`src/rtl/lieat_axi_xbar.sv`:
```
// lieat_axi_xbar
// ----------------------------------------------------------------------------
// One-master to NSLV-slave AXI4 crossbar with a per-slave address map.
// Read and write paths are independent FSMs that can run at the same time.
// Each path has one transaction outstanding. The address phase is registered,
// which adds one cycle. Data and response beats pass through combinationally
// from the slave latched at the address handshake. Addresses that hit no slave
// are completed locally with DECERR (2'b11).
//
// Handshake rule on every channel: a transfer happens on a rising clock edge
// where valid and ready are both high. Once a source raises valid, it holds
// valid and its payload stable until that edge.
//
// Ports:
//   clock, reset             clock, synchronous active-high reset
//   m_aw*, m_w*, m_b*        master write address / data / response
//   m_ar*, m_r*              master read address / data
//   s_*                      flattened slave ports, slave i at [i*w +: w]
//   dbg_rstate, dbg_wstate   current read / write FSM state
//
// Decode: slave i hits when (addr & MASK[i]) == BASE[i]. The lowest hit index
// wins. When no slave hits, the error path is taken.
// ----------------------------------------------------------------------------
module lieat_axi_xbar #(
    parameter int NSLV = 2,
    parameter int AW   = 32,
    parameter int DW   = 64,
    parameter int IDW  = 4,
    parameter logic [NSLV*AW-1:0] BASE = '0,
    parameter logic [NSLV*AW-1:0] MASK = '0
) (
    input  logic                   clock,
    input  logic                   reset,
    // master write address
    input  logic                   m_awvalid,
    output logic                   m_awready,
    input  logic [AW-1:0]          m_awaddr,
    input  logic [IDW-1:0]         m_awid,
    input  logic [7:0]             m_awlen,
    input  logic [2:0]             m_awsize,
    input  logic [1:0]             m_awburst,
    // master write data
    input  logic                   m_wvalid,
    output logic                   m_wready,
    input  logic [DW-1:0]          m_wdata,
    input  logic [DW/8-1:0]        m_wstrb,
    input  logic                   m_wlast,
    // master write response
    output logic                   m_bvalid,
    input  logic                   m_bready,
    output logic [1:0]             m_bresp,
    output logic [IDW-1:0]         m_bid,
    // master read address
    input  logic                   m_arvalid,
    output logic                   m_arready,
    input  logic [AW-1:0]          m_araddr,
    input  logic [IDW-1:0]         m_arid,
    input  logic [7:0]             m_arlen,
    input  logic [2:0]             m_arsize,
    input  logic [1:0]             m_arburst,
    // master read data
    output logic                   m_rvalid,
    input  logic                   m_rready,
    output logic [DW-1:0]          m_rdata,
    output logic [1:0]             m_rresp,
    output logic                   m_rlast,
    output logic [IDW-1:0]         m_rid,
    // slave write address
    output logic [NSLV-1:0]        s_awvalid,
    input  logic [NSLV-1:0]        s_awready,
    output logic [NSLV*AW-1:0]     s_awaddr,
    output logic [NSLV*IDW-1:0]    s_awid,
    output logic [NSLV*8-1:0]      s_awlen,
    output logic [NSLV*3-1:0]      s_awsize,
    output logic [NSLV*2-1:0]      s_awburst,
    // slave write data
    output logic [NSLV-1:0]        s_wvalid,
    input  logic [NSLV-1:0]        s_wready,
    output logic [NSLV*DW-1:0]     s_wdata,
    output logic [NSLV*DW/8-1:0]   s_wstrb,
    output logic [NSLV-1:0]        s_wlast,
    // slave write response
    input  logic [NSLV-1:0]        s_bvalid,
    output logic [NSLV-1:0]        s_bready,
    input  logic [NSLV*2-1:0]      s_bresp,
    input  logic [NSLV*IDW-1:0]    s_bid,
    // slave read address
    output logic [NSLV-1:0]        s_arvalid,
    input  logic [NSLV-1:0]        s_arready,
    output logic [NSLV*AW-1:0]     s_araddr,
    output logic [NSLV*IDW-1:0]    s_arid,
    output logic [NSLV*8-1:0]      s_arlen,
    output logic [NSLV*3-1:0]      s_arsize,
    output logic [NSLV*2-1:0]      s_arburst,
    // slave read data
    input  logic [NSLV-1:0]        s_rvalid,
    output logic [NSLV-1:0]        s_rready,
    input  logic [NSLV*DW-1:0]     s_rdata,
    input  logic [NSLV*2-1:0]      s_rresp,
    input  logic [NSLV-1:0]        s_rlast,
    input  logic [NSLV*IDW-1:0]    s_rid,
    // debug
    output logic [1:0]             dbg_rstate,
    output logic [2:0]             dbg_wstate
);

    localparam int SW = (NSLV > 1) ? $clog2(NSLV) : 1;

    localparam logic [1:0] RESP_DECERR = 2'b11;

    typedef enum logic [1:0] {
        R_IDLE, R_ADDR, R_DATA, R_ERR
    } r_state_t;

    typedef enum logic [2:0] {
        W_IDLE, W_ADDR, W_DATA, W_RESP, W_EDATA, W_ERESP
    } w_state_t;

    // Returns {hit, index}. Scanning from the top down lets the lowest
    // matching index overwrite any higher one.
    function automatic logic [SW:0] decode(input logic [AW-1:0] addr);
        logic          hit;
        logic [SW-1:0] idx;
        hit = 1'b0;
        idx = '0;
        for (int i = NSLV - 1; i >= 0; i--) begin
            if ((addr & MASK[i*AW +: AW]) == BASE[i*AW +: AW]) begin
                hit = 1'b1;
                idx = SW'(i);
            end
        end
        return {hit, idx};
    endfunction

    // ------------------------------------------------------------------------
    // Read path
    // ------------------------------------------------------------------------
    r_state_t        r_state, r_next;
    logic [SW-1:0]   r_sel;
    logic [AW-1:0]   r_addr;
    logic [IDW-1:0]  r_id;
    logic [7:0]      r_len;
    logic [2:0]      r_size;
    logic [1:0]      r_burst;
    logic [7:0]      r_cnt;
    logic [SW:0]     ar_dec;
    logic            ar_hs;

    assign ar_dec = decode(m_araddr);
    assign ar_hs  = m_arvalid && m_arready;

    always_ff @(posedge clock) begin
        if (reset) begin
            r_state <= R_IDLE;
            r_sel   <= '0;
            r_addr  <= '0;
            r_id    <= '0;
            r_len   <= '0;
            r_size  <= '0;
            r_burst <= '0;
            r_cnt   <= '0;
        end else begin
            r_state <= r_next;
            if (ar_hs) begin
                r_sel   <= ar_dec[SW-1:0];
                r_addr  <= m_araddr;
                r_id    <= m_arid;
                r_len   <= m_arlen;
                r_size  <= m_arsize;
                r_burst <= m_arburst;
                r_cnt   <= '0;
            end else if (r_state == R_ERR && m_rvalid && m_rready) begin
                r_cnt <= r_cnt + 8'd1;
            end
        end
    end

    always_comb begin
        r_next    = r_state;
        m_arready = 1'b0;
        s_arvalid = '0;
        s_rready  = '0;
        m_rvalid  = 1'b0;
        m_rdata   = '0;
        m_rresp   = '0;
        m_rlast   = 1'b0;
        m_rid     = '0;
        if (!reset) begin
            case (r_state)
                R_IDLE: begin
                    m_arready = 1'b1;
                    if (m_arvalid) begin
                        r_next = ar_dec[SW] ? R_ADDR : R_ERR;
                    end
                end
                R_ADDR: begin
                    s_arvalid[r_sel] = 1'b1;
                    if (s_arready[r_sel]) begin
                        r_next = R_DATA;
                    end
                end
                R_DATA: begin
                    m_rvalid        = s_rvalid[r_sel];
                    m_rdata         = s_rdata[int'(r_sel)*DW +: DW];
                    m_rresp         = s_rresp[int'(r_sel)*2 +: 2];
                    m_rlast         = s_rlast[r_sel];
                    m_rid           = s_rid[int'(r_sel)*IDW +: IDW];
                    s_rready[r_sel] = m_rready;
                    if (s_rvalid[r_sel] && m_rready && s_rlast[r_sel]) begin
                        r_next = R_IDLE;
                    end
                end
                R_ERR: begin
                    m_rvalid = 1'b1;
                    m_rresp  = RESP_DECERR;
                    m_rid    = r_id;
                    m_rlast  = (r_cnt == r_len);
                    if (m_rready && (r_cnt == r_len)) begin
                        r_next = R_IDLE;
                    end
                end
                default: r_next = R_IDLE;
            endcase
        end
    end

    // Address payload comes from registers, so it is broadcast; only the
    // selected slave ever sees valid.
    assign s_araddr  = {NSLV{r_addr}};
    assign s_arid    = {NSLV{r_id}};
    assign s_arlen   = {NSLV{r_len}};
    assign s_arsize  = {NSLV{r_size}};
    assign s_arburst = {NSLV{r_burst}};

    // ------------------------------------------------------------------------
    // Write path
    // ------------------------------------------------------------------------
    w_state_t        w_state, w_next;
    logic [SW-1:0]   w_sel;
    logic [AW-1:0]   w_addr;
    logic [IDW-1:0]  w_id;
    logic [7:0]      w_len;
    logic [2:0]      w_size;
    logic [1:0]      w_burst;
    logic [SW:0]     aw_dec;
    logic            aw_hs;

    assign aw_dec = decode(m_awaddr);
    assign aw_hs  = m_awvalid && m_awready;

    always_ff @(posedge clock) begin
        if (reset) begin
            w_state <= W_IDLE;
            w_sel   <= '0;
            w_addr  <= '0;
            w_id    <= '0;
            w_len   <= '0;
            w_size  <= '0;
            w_burst <= '0;
        end else begin
            w_state <= w_next;
            if (aw_hs) begin
                w_sel   <= aw_dec[SW-1:0];
                w_addr  <= m_awaddr;
                w_id    <= m_awid;
                w_len   <= m_awlen;
                w_size  <= m_awsize;
                w_burst <= m_awburst;
            end
        end
    end

    always_comb begin
        w_next    = w_state;
        m_awready = 1'b0;
        s_awvalid = '0;
        m_wready  = 1'b0;
        s_wvalid  = '0;
        s_bready  = '0;
        m_bvalid  = 1'b0;
        m_bresp   = '0;
        m_bid     = '0;
        if (!reset) begin
            case (w_state)
                W_IDLE: begin
                    m_awready = 1'b1;
                    if (m_awvalid) begin
                        w_next = aw_dec[SW] ? W_ADDR : W_EDATA;
                    end
                end
                W_ADDR: begin
                    s_awvalid[w_sel] = 1'b1;
                    if (s_awready[w_sel]) begin
                        w_next = W_DATA;
                    end
                end
                W_DATA: begin
                    s_wvalid[w_sel] = m_wvalid;
                    m_wready        = s_wready[w_sel];
                    if (m_wvalid && s_wready[w_sel] && m_wlast) begin
                        w_next = W_RESP;
                    end
                end
                W_RESP: begin
                    m_bvalid        = s_bvalid[w_sel];
                    m_bresp         = s_bresp[int'(w_sel)*2 +: 2];
                    m_bid           = s_bid[int'(w_sel)*IDW +: IDW];
                    s_bready[w_sel] = m_bready;
                    if (s_bvalid[w_sel] && m_bready) begin
                        w_next = W_IDLE;
                    end
                end
                W_EDATA: begin
                    // Unmapped write: swallow beats until the last one.
                    m_wready = 1'b1;
                    if (m_wvalid && m_wlast) begin
                        w_next = W_ERESP;
                    end
                end
                W_ERESP: begin
                    m_bvalid = 1'b1;
                    m_bresp  = RESP_DECERR;
                    m_bid    = w_id;
                    if (m_bready) begin
                        w_next = W_IDLE;
                    end
                end
                default: w_next = W_IDLE;
            endcase
        end
    end

    assign s_awaddr  = {NSLV{w_addr}};
    assign s_awid    = {NSLV{w_id}};
    assign s_awlen   = {NSLV{w_len}};
    assign s_awsize  = {NSLV{w_size}};
    assign s_awburst = {NSLV{w_burst}};

    // Write data payload is broadcast; s_wvalid gates it to the selected slave.
    assign s_wdata = {NSLV{m_wdata}};
    assign s_wstrb = {NSLV{m_wstrb}};
    assign s_wlast = {NSLV{m_wlast}};

    assign dbg_rstate = r_state;
    assign dbg_wstate = w_state;

endmodule
```
`config.mk`:
```
export PLATFORM = ihp-sg13g2
export DESIGN_NAME = lieat_axi_xbar
export DESIGN_NICKNAME = d
export VERILOG_FILES = /design/src/rtl/lieat_axi_xbar.sv
export SDC_FILE = /design/constraint.sdc
export NUM_CORES = 1
export LEC_CHECK = 0
export BUFFER_PORTS_ARGS = -buffer_cell sg13g2_buf_2
export CAP_MARGIN = 20
export CORE_AREA = 22 22 248 251
export CTS_CLUSTER_DIAMETER = 80
export DETAILED_ROUTE_END_ITERATION = 6
export DIE_AREA = 0 0 270 273
export PLACE_DENSITY = 0.66
export SLEW_MARGIN = 20
export SYNTH_ARGS = -nofsm -noshare
export SYNTH_HDL_FRONTEND = slang
export SYNTH_SLANG_ARGS = --single-unit
```
`constraint.sdc`:
```
create_clock -name clock -period 1.2 [get_ports clock]
set_clock_uncertainty 0.05 [all_clocks]
set_input_delay 0.24 -clock clock [delete_from_list [all_inputs] [get_ports clock]]
set_output_delay 0.24 -clock clock [all_outputs]
set_load 0.02 [all_outputs]
```
==> metrics.csv, run 1 <==
metric,value,unit
outcome,"finished, violations left",
failing checks,"fanout limit, setup timing",
switch share,23.2,%
WL per Instance,32.1,um
Well Taps,0,
root buffer cell,buf_8,
max-fanout violation count,1,
Syn Area/Cell,13.5,um2
CTS H-tree lvls,4,
crit-path leading delay family,buffers and inverters,
Tightest Hold Check Type,in2reg,
Core Box Area,51200,um2
CP max-delay cell,dfrbpq_2,
Setup CP Type,reg2reg,
fin crit share,125,%
clock share of power,27.5,%
input/output buffers,477,
"area leader, netlist",dfrbpq_1,
Yosys warning count,1,
critical path launch point type,register,
Leak,2150,nW
Yosys reg bits,111,
"commonest non-fill, non-tap cell in the layout",buf_2,
row cnt,60,
RD Place Congestion,0.620,
Synth area leaders,"dfrbpq_1 45%, buf_1 16%, nand2_1 12%",
Critical Path End Type,register,
via count,6948,
total iterations of the first detailed-routing run,4,
initial antenna violation count,0,
VDD IR-drop max,5020,uV
"commonest cells after routing, fill and taps aside","459 x buf_2, 133 x nand2_1, 111 x tiehi",
Die Area,73700,um2
Sink Count,111,
Layout area overhead,63.8,%
Total GRT Usage,7.35,%
setup slack after layout,-295,ps
Die Span Y,273,um
"Critical Path, Cell by Cell",buf_1 -> buf_8 -> nand2_2 -> nand2b_2 -> buf_1 -> buf_1 -> buf_1 -> buf_1 -> buf_1 -> buf_1 -> buf_1 -> buf_1 -> buf_1 -> buf_1 -> o21ai_1,
Placed Instances,1325,
TNS Setup,-17920,ps
Sw Pwr,2.66,mW
Post-Synthesis Cells,902,
f_max,669,MHz
share of cells above drive strength 1,51.2,%
global-route wire length before repair,59100,um
DP HPWL,36400,um
CP max FO,8,
"Reg clk slew, reported paths",30,ps
Inserted Diodes,0,
IO Pins,781,
largest net degree at the start of global routing,17,
Overall Power,11.5,mW
drt via density,4.96,
P_int,8.81,mW
Final ANT Viol Nets,0,
DIE WIDTH,270,um
final std cells w/o fill,1401,
GRT overflow,0,
DRT Wirelength,45000,um
CTS tree,done,
Synth Cell Area,12200,um2
Final setup viols,129,
sequential area share after synthesis,44.5,%
WP buf/inv,12,
top cell type's share of synthesized area,44.5,%
vias in the first global route,7225,
CTS hold repair buffers,0,
Initial Util,23.9,%
CTS Buf Count,17,
final hold vios,0,
"Primary FF master, synth",dfrbpq_1,
Crit path largest cell delay,190,ps
Starting DRT DRC Count,327,
worst-case clock buffer depth,2,
post-synth cell types,33,
clock latency on the worst-skew pair,300,ps
Gate power share,23.7,%
Required @ worst endpoint,1310,ps
Reg power frac,48.8,%
post-route cell area,20000,um2
Final #Nets,1744,
CP dominant cell by count,buf_1,
pre-CTS setup slack,-322,ps
number of remaining DRC errors,0,
placed instance area,16300,um2
Max Cap Viol,0,
RSZ-0062 raised after global routing,yes,
Slew @ Worst Pin,227,ps
"Min Clock Period, post-route",1490,ps
max-slew violations,0,
Worst Path Arrival,1610,ps
slew margin rel.,90.9,%
Power Density,573,nW/um2
kinds of logic after synthesis:
kind of cell | Yosys count | synth area share [%]
and+or+nand+nor | 338 | 22.1
muxes | 2 | 0.297
other | 2 | 0.119
AOI/OAI and AO/OA | 125 | 9.54
buffers and inverters | 309 | 21.6
xor gates and xnor gates | 15 | 1.78
DFF | 111 | 44.5
final timing paths:
kind	from	endpoint	slack (ps)	cells past startpoint
worst min register to register	r_addr[2]	r_addr[2]	250	2
worst max-delay path	dbg_rstate[1]	dbg_rstate[1]	-290	15
worst min-delay path	m_araddr[30]	r_addr[30]	40	3
worst max register to register	dbg_rstate[1]	dbg_rstate[1]	-290	15
cells in the mapped netlist (all sizes together) (5+ instances only):
| library cell | count |
|---|---|
| nor3 | 7 |
| o21ai | 103 |
| dfrbpq | 111 |
| nand2 | 207 |
| nand3 | 5 |
| a21oi | 12 |
| xnor2 | 12 |
| and2 | 70 |
| nor2 | 27 |
| inv | 9 |
| buf | 300 |
| nand2b | 6 |
| a21o | 5 |
timing repair:
action / 4_1_cts / 5_1_grt
setup endpoints to repair: 89 / 166
resized for setup: 93 / 205
pin swaps: 46 / 87
setup buffers: 46 / 19
tightest hold or removal path, cell delays in order:
cell and delay (ps):
buf_2 60, nand2_2 30, o21ai_1 30
power by group through the flow:
stage / clock [mW] / combinational [mW] / sequential, mW
after CTS: 3.26 / 2.31 / 5.60
after floorplan: 0 / 1.20 / 5.76
final: 3.15 / 2.72 / 5.60
after detailed placement: 0 / 2.06 / 5.64
after global placement: 0 / 2.04 / 5.63
after global routing: 3.39 / 2.87 / 5.63
sequential cells by signal, indices dropped and copies added, names as in the netlist:
register,flops
dbg_wstate,3
r_id,4
r_size,3
w_len,8
dbg_rstate,2
r_addr,32
w_size,3
r_burst,2
r_cnt,8
w_burst,2
w_id,4
r_len,8
w_addr,32
metrics by stage:
step | hold WS (ps) | util (%)
after global routing | 11.2 | 39.1
after detailed placement | 249 | 31.9
final | 42.3 | 39.1
after global placement | 242 | 31.9
after floorplan | 268 | -
after CTS | 11.0 | 35.9
area by class of cell:
cell class | instances | area, um2
flip-flops and latches | 111 | 5450
clock buffers | 17 | 749
inverters | 9 | 54.4
fillers | 3200 | 31200
repair buffers | 667 | 8370
tie cells | 116 | 842
multi-input cells | 480 | 4530
clock inverters | 1 | 5.44
metal layers:
metal	routed length, um	track usage [%]
Metal2	23700	17.0
Metal3	20700	12.8
Metal5	0	0
Metal4	596	0.107
Power figures use the tool's default switching activity.
==> run 2, diff against run 1 <==
--- a/config.mk
+++ b/config.mk
@@ -5,13 +5,14 @@
 export SDC_FILE = /design/constraint.sdc
 export NUM_CORES = 1
 export LEC_CHECK = 0
+export ABC_AREA = 1
 export BUFFER_PORTS_ARGS = -buffer_cell sg13g2_buf_2
 export CAP_MARGIN = 20
-export CORE_AREA = 22 22 248 251
+export CORE_AREA = 22 22 244 247
 export CTS_CLUSTER_DIAMETER = 80
 export DETAILED_ROUTE_END_ITERATION = 6
-export DIE_AREA = 0 0 270 273
-export PLACE_DENSITY = 0.66
+export DIE_AREA = 0 0 266 269
+export PLACE_DENSITY = 0.67
 export SLEW_MARGIN = 20
 export SYNTH_ARGS = -nofsm -noshare
 export SYNTH_HDL_FRONTEND = slang
==> run 2 against run 1 <==
Flip-flop and latch count unchanged. The flow still finishes with violations (fanout limit, setup timing). Critical endpoint is now m_rdata[11]. Cell count decreased by 0.93%. Core utilization decreased by 0.56 points. Sequential power increased by 9.5%. Global-route usage increased by 0.17 points. Largest cell class unchanged. Fmax increased by 3.5%. Synthesized cell count increased by 1.3%. Clock-buffer cell count unchanged. Setup slack improved by 50 ps.
==> metrics.csv, run 2 <==
metric,value,unit,change
Slew @ Worst Pin,188,ps,-39.5 ps
post-route cell area,19100,um2,-4.7%
Inserted Diodes,0,,unchanged
Layout area overhead,62.0,%,
Synth top cells by count,"260 x buf_1, 130 x inv_1, 111 x dfrbpq_1",,
GRT overflow,0,,unchanged
Final setup viols,119,,-7.8%
failing checks,"fanout limit, setup timing",,
max-slew violations,0,,unchanged
final std cells w/o fill,1388,,-0.93%
vias in the first global route,6860,,-5.1%
final hold vios,0,,unchanged
CTS H-tree lvls,4,,unchanged
global-route wire length before repair,58100,um,-1.7%
post-synth cell types,24,,-27%
DP HPWL,36100,um,-0.98%
CTS tree,done,,
Die Area,71600,um2,-2.9%
R2R Setup Slk,-140,ps,+150 ps
Die Span Y,269,um,-1.5%
fin util,38.5,%,-0.56 points
RSZ-0062 raised after global routing,yes,,
VDD IR-drop max,12400,uV,+150%
"area leader, netlist",dfrbpq_1,,
path depth of the worst reg2reg path,10,,-5
sequential area share after synthesis,46.2,%,+1.7 points
Final #Nets,1731,,-0.75%
"Reg clk slew, reported paths",30,ps,about the same
largest net degree at the start of global routing,17,,unchanged
Starting DRT DRC Count,279,,-15%
root buffer cell,buf_8,,
crit-path leading delay family,buffers and inverters,,
"count leader, synth",buf_1,,
"commonest cells after routing, fill and taps aside","459 x buf_2, 118 x inv_1, 111 x tiehi",,
slew margin rel.,92.5,%,+1.6 points
CTS Buf Count,17,,unchanged
IO Pins,781,,unchanged
worst-case clock buffer depth,2,,unchanged
TNS Setup,-15960,ps,+1960 ps
"Primary FF master, synth",dfrbpq_1,,
Post-Synthesis Cells,914,,+1.3%
Placed Instances,1310,,-1.1%
Setup CP Type,reg2out,,
"Critical Path, Cell by Cell",inv_2 -> nor2_2 -> nand2_2 -> buf_8 -> buf_4 -> buf_16 -> nor2b_2 -> buf_2,,
max-fanout violation count,1,,unchanged
via count,6702,,-3.5%
RD Place Congestion,0.697,,+12%
DIE WIDTH,266,um,-1.5%
FILL cells,3071,,-4.0%
Max Cap Viol,0,,unchanged
f_max,692,MHz,+3.5%
setup slack after layout,-244,ps,+50.5 ps
CP max FO,8,,unchanged
DRT Wirelength,44400,um,-1.2%
Crit path largest cell delay,190,ps,about the same
outcome,"finished, violations left",,
clock latency on the worst-skew pair,300,ps,about the same
Required @ worst endpoint,910,ps,-400 ps
total iterations of the first detailed-routing run,5,,+1
number of remaining DRC errors,0,,unchanged
Tightest Hold Check Type,in2reg,,
Synth Cell Area,11800,um2,-3.7%
Leak,2080,nW,-3.1%
pre-CTS setup slack,-270,ps,+51.5 ps
top cell type's share of synthesized area,46.2,%,+1.7 points
CTS hold repair buffers,0,,unchanged
reg-to-reg endpoint,r_cnt[7],,
"Min Clock Period, post-route",1440,ps,-50.5 ps
Syn Area/Cell,12.9,um2,-4.9%
RR Startpoint,dbg_rstate[1],,
critical path launch point type,register,,
WHS,54.1,ps,+11.9 ps
Hold Crit Depth,3,,unchanged
placed instance area,16200,um2,-0.78%
Yosys warning count,1,,unchanged
Critical Path End Type,primary output,,
Worst Path Arrival,1150,ps,-460 ps
initial antenna violation count,0,,unchanged
CP max-delay cell,dfrbpq_2,,
input/output buffers,477,,unchanged
Yosys reg bits,111,,unchanged
HP Start,m_araddr[24],,
drt via density,4.83,,-2.6%
WP buf/inv,5,,-7
Core Box Area,49500,um2,-3.3%
Final ANT Viol Nets,0,,unchanged
share of cells above drive strength 1,51.0,%,-0.24 points
"commonest non-fill, non-tap cell in the layout",buf_2,,
Sink Count,111,,unchanged
Overall Power,13.2,mW,+15%
Total GRT Usage,7.53,%,+0.17 points
WL per Instance,32.0,um,-0.28%
fin crit share,120,%,-4.2 points
row cnt,59,,-1.7%
Synth area leaders,"dfrbpq_1 46%, buf_1 16%, o21ai_1 7.7%",,
Initial Util,23.8,%,-0.078 points
Well Taps,0,,unchanged
largest registers,"r_addr: 32 flops, w_addr: 32 flops",,
Power Density,695,nW/um2,+21%
WHS Endpoint,r_addr[24],,
[run 2: routing by layer]
layer	wire length (um)	global-route usage, %
Metal2	21600	16.8
Metal3	21600	13.5
Metal5	78	0
Metal4	1140	0.0964
[run 2: cells by family after synthesis]
family / share of synthesized area [%]
other cells: 0.123
flops: 46.2
buf+inv: 24.9
xor+xnor: 0.987
simple gates: 17.8
compound gates: 9.91
[run 2: layout make-up]
class                           instances  area (um2)  share of cell area (%)
Clock inverter                          1        5.44                  0.0286
Clock buffer                           17         749                    3.93
Multi-Input combinational cell        381        3750                    19.7
Timing Repair Buffer                  631        7490                    39.3
Inverter                              131         757                    3.97
Tie cell                              116         842                    4.42
Sequential cell                       111        5470                    28.7
[run 2: worst max-delay path by stage]
stage,from,to,slack [ps],cells after the start
final,dbg_rstate[1],m_rdata[11],-240,8
after global routing,dbg_rstate[1],m_rdata[11],-340,8
after CTS,dbg_rstate[1],m_rdata[8],-250,8
after detailed placement,reset,m_rdata[12],-270,8
after global placement,reset,m_rdata[63],-120,8
after floorplan,reset,s_rready[0],20,7
[run 2: report_power, final]
part / switching [mW] / internal (mW)
clock: 1.15 / 2.00
combinational: 2.04 / 1.92
sequential: 0.334 / 5.79
total: 3.52 / 9.72
[run 2: what timing repair did]
item | in CTS | in global routing
resized for setup | 96 | 102
setup endpoints to repair | 87 | 184
setup buffers | 37 | 25
pin swaps | 15 | 17
gates cloned | 0 | 0
[run 2: worst register-to-register path: stages (launching register included)]
cell and delay, ps:
dfrbpq_2 190, buf_2 120, nand2_2 80, buf_1 80
buf_1 70, nor3_2 90, nand4_1 170, nor3_2 150
and2_1 130, nor2_1 50, nor2_2 50
==> run 3, diff against run 2 <==
--- a/config.mk
+++ b/config.mk
@@ -7,7 +7,6 @@
 export LEC_CHECK = 0
 export ABC_AREA = 1
 export BUFFER_PORTS_ARGS = -buffer_cell sg13g2_buf_2
-export CAP_MARGIN = 20
 export CORE_AREA = 22 22 244 247
 export CTS_CLUSTER_DIAMETER = 80
 export DETAILED_ROUTE_END_ITERATION = 6
==> constraint.sdc (replaced) <==
create_clock -name clock -period 1.9 [get_ports clock]
set_clock_uncertainty 0.05 [all_clocks]
set_input_delay 0.38 -clock clock [delete_from_list [all_inputs] [get_ports clock]]
set_output_delay 0.38 -clock clock [all_outputs]
set_load 0.02 [all_outputs]
==> run 3 against run 2 <==
The run ends with fanout limit unresolved. Sequential power is 37% lower. Critical path type unchanged. Non-clock buffer count is 91 lower. Clock-buffer cell count unchanged. Global-route usage down 0.57 points. Highest routed layer is now Metal4. Core utilization fell by 6.2 points. Setup slack better by 400 ps.
==> metrics.csv, run 3 (synthesis results as in run 2) <==
metric,value,unit,change
Placed Instances,1275,,-2.7%
"Min Clock Period, post-route",1740,ps,
placed instance area,15200,um2,-6.1%
CTS tree,done,,
clock latency on the worst-skew pair,300,ps,about the same
pre-CTS setup slack,137,ps,+407 ps
Initial Util,23.8,%,unchanged
largest registers,"r_addr: 32 flops, w_addr: 32 flops",,
global-route wire length before repair,54100,um,-7.0%
Total GRT Usage,6.96,%,-0.57 points
"commonest cells after routing, fill and taps aside","486 x buf_2, 131 x inv_1, 111 x tiehi",,
CTS Buf Count,17,,unchanged
outcome,"finished, violations left",,
vias in the first global route,6401,,-6.7%
share of cells above drive strength 1,40.0,%,-11 points
failing checks,fanout limit,,
worst-case clock buffer depth,2,,unchanged
CP max FO,8,,unchanged
Sink Count,111,,unchanged
Final setup viols,0,,-100%
IO Pins,781,,unchanged
Required @ worst endpoint,1470,ps,+560 ps
Final ANT Viol Nets,0,,unchanged
DRT Wirelength,40400,um,-8.9%
Core Box Area,49500,um2,unchanged
Leak,2170,nW,+4.4%
Well Taps,0,,unchanged
f_max,574,MHz,
TNS Setup,0,ps,"+15,960 ps"
Metal3 Routed Length,19400,um,-10%
setup slack after layout,158,ps,+402 ps
RD Place Congestion,0.607,,-13%
row cnt,59,,unchanged
DP HPWL,35300,um,-2.2%
"commonest non-fill, non-tap cell in the layout",buf_2,,
Die Span Y,269,um,unchanged
final std cells w/o fill,1297,,-6.6%
Inserted Diodes,0,,unchanged
Slew @ Worst Pin,248,ps,+60.3 ps
Setup CP Type,reg2out,,
max-slew violations,0,,unchanged
DRT Metal2 WL,20800,um,-3.9%
GRT overflow,0,,unchanged
via count,6262,,-6.6%
WL per Instance,31.2,um,-2.6%
input/output buffers,477,,unchanged
Starting DRT DRC Count,262,,-6.1%
Die Area,71600,um2,unchanged
Max Cap Viol,0,,unchanged
total iterations of the first detailed-routing run,4,,-1
fin crit share,91.7,%,
DIE WIDTH,266,um,unchanged
final hold vios,0,,unchanged
initial antenna violation count,0,,unchanged
CTS H-tree lvls,4,,unchanged
post-route cell area,16000,um2,-16%
Metal4 WL,289,um,-75%
WHS,196,ps,+142 ps
RSZ-0062 raised after global routing,no,,
VDD IR-drop max,7980,uV,-36%
slew margin rel.,90.1,%,-2.4 points
Tightest Hold Check Type,in2reg,,
largest net degree at the start of global routing,17,,unchanged
Final #Nets,1640,,-5.3%
max-fanout violation count,1,,unchanged
"Reg clk slew, reported paths",30,ps,about the same
Critical Path End Type,primary output,,
Layout area overhead,35.8,%,
root buffer cell,buf_8,,
number of remaining DRC errors,0,,unchanged
FILL cells,3361,,+9.4%
Power Density,479,nW/um2,-31%
critical path launch point type,register,,
Worst Path Arrival,1310,ps,+160 ps
drt via density,4.83,,about the same
## run 3: cell types whose count changed in the layout (fill, tap and decap cells not counted), sizes merged
cell / change
buf: -91
## run 3: final cells by class
class | instances | area, um2 | area share [%]
tie cells | 116 | 842 | 5.27
repair buffers | 540 | 4840 | 30.3
clock buffers | 17 | 749 | 4.69
multi-input cells | 381 | 3390 | 21.2
clock inverters | 1 | 5.44 | 0.0341
flip-flops and latches | 111 | 5440 | 34.0
inverters | 131 | 715 | 4.47
## run 3: critical path: stages (launching register included)
cell,delay (ps)
dfrbpq_2,230
inv_1,50
nor2_1,120
nand2_2,140
buf_2,150
buf_2,120
nor2b_1,80
buf_2,120
## run 3: repair_timing
item / 4_1_cts / 5_1_grt
hold buffers: 0 / 0
setup buffers: 0 / 4
hold endpoints to repair: 0 / 0
endpoints found under the setup margin: 8 / 18
cloned: 0 / 0
pin swaps: 0 / 1
gates resized for setup: 1 / 1
## run 3: per-layer routing
layer / track usage [%] / up-vias / part of all wire (%)
Metal5: 0 / - / 0
Metal4: 0.0723 / 0 / 0.71
Metal2: 16.2 / 2875 / 51
Metal3: 11.9 / 78 / 48
Metal1: - / 3309 / -
## run 3: final timing paths
| check | slack, ps | to | from | cells after the start |
|---|---|---|---|---|
| worst min register to register | 260 | w_addr[13] | w_addr[13] | 2 |
| worst min-delay path | 200 | r_burst[1] | m_arburst[1] | 3 |
| worst max register to register | 450 | r_size[2] | dbg_rstate[0] | 8 |
| worst max-delay path | 160 | m_rdata[53] | dbg_rstate[1] | 7 |
## run 3: metrics by stage
step	total power [mW]	utilization (%)
final	7.66	32.3
after global routing	8.00	32.3
after CTS	7.76	32.2
after detailed placement	5.74	30.7
after global placement	5.71	30.7
after floorplan	5.07	-
## run 3: power breakdown
part	internal [mW]	total, mW	switching [mW]
sequential	3.65	3.87	0.218
combinational	0.705	1.83	1.12
clock	1.26	1.96	0.699
total	5.62	7.66	2.04
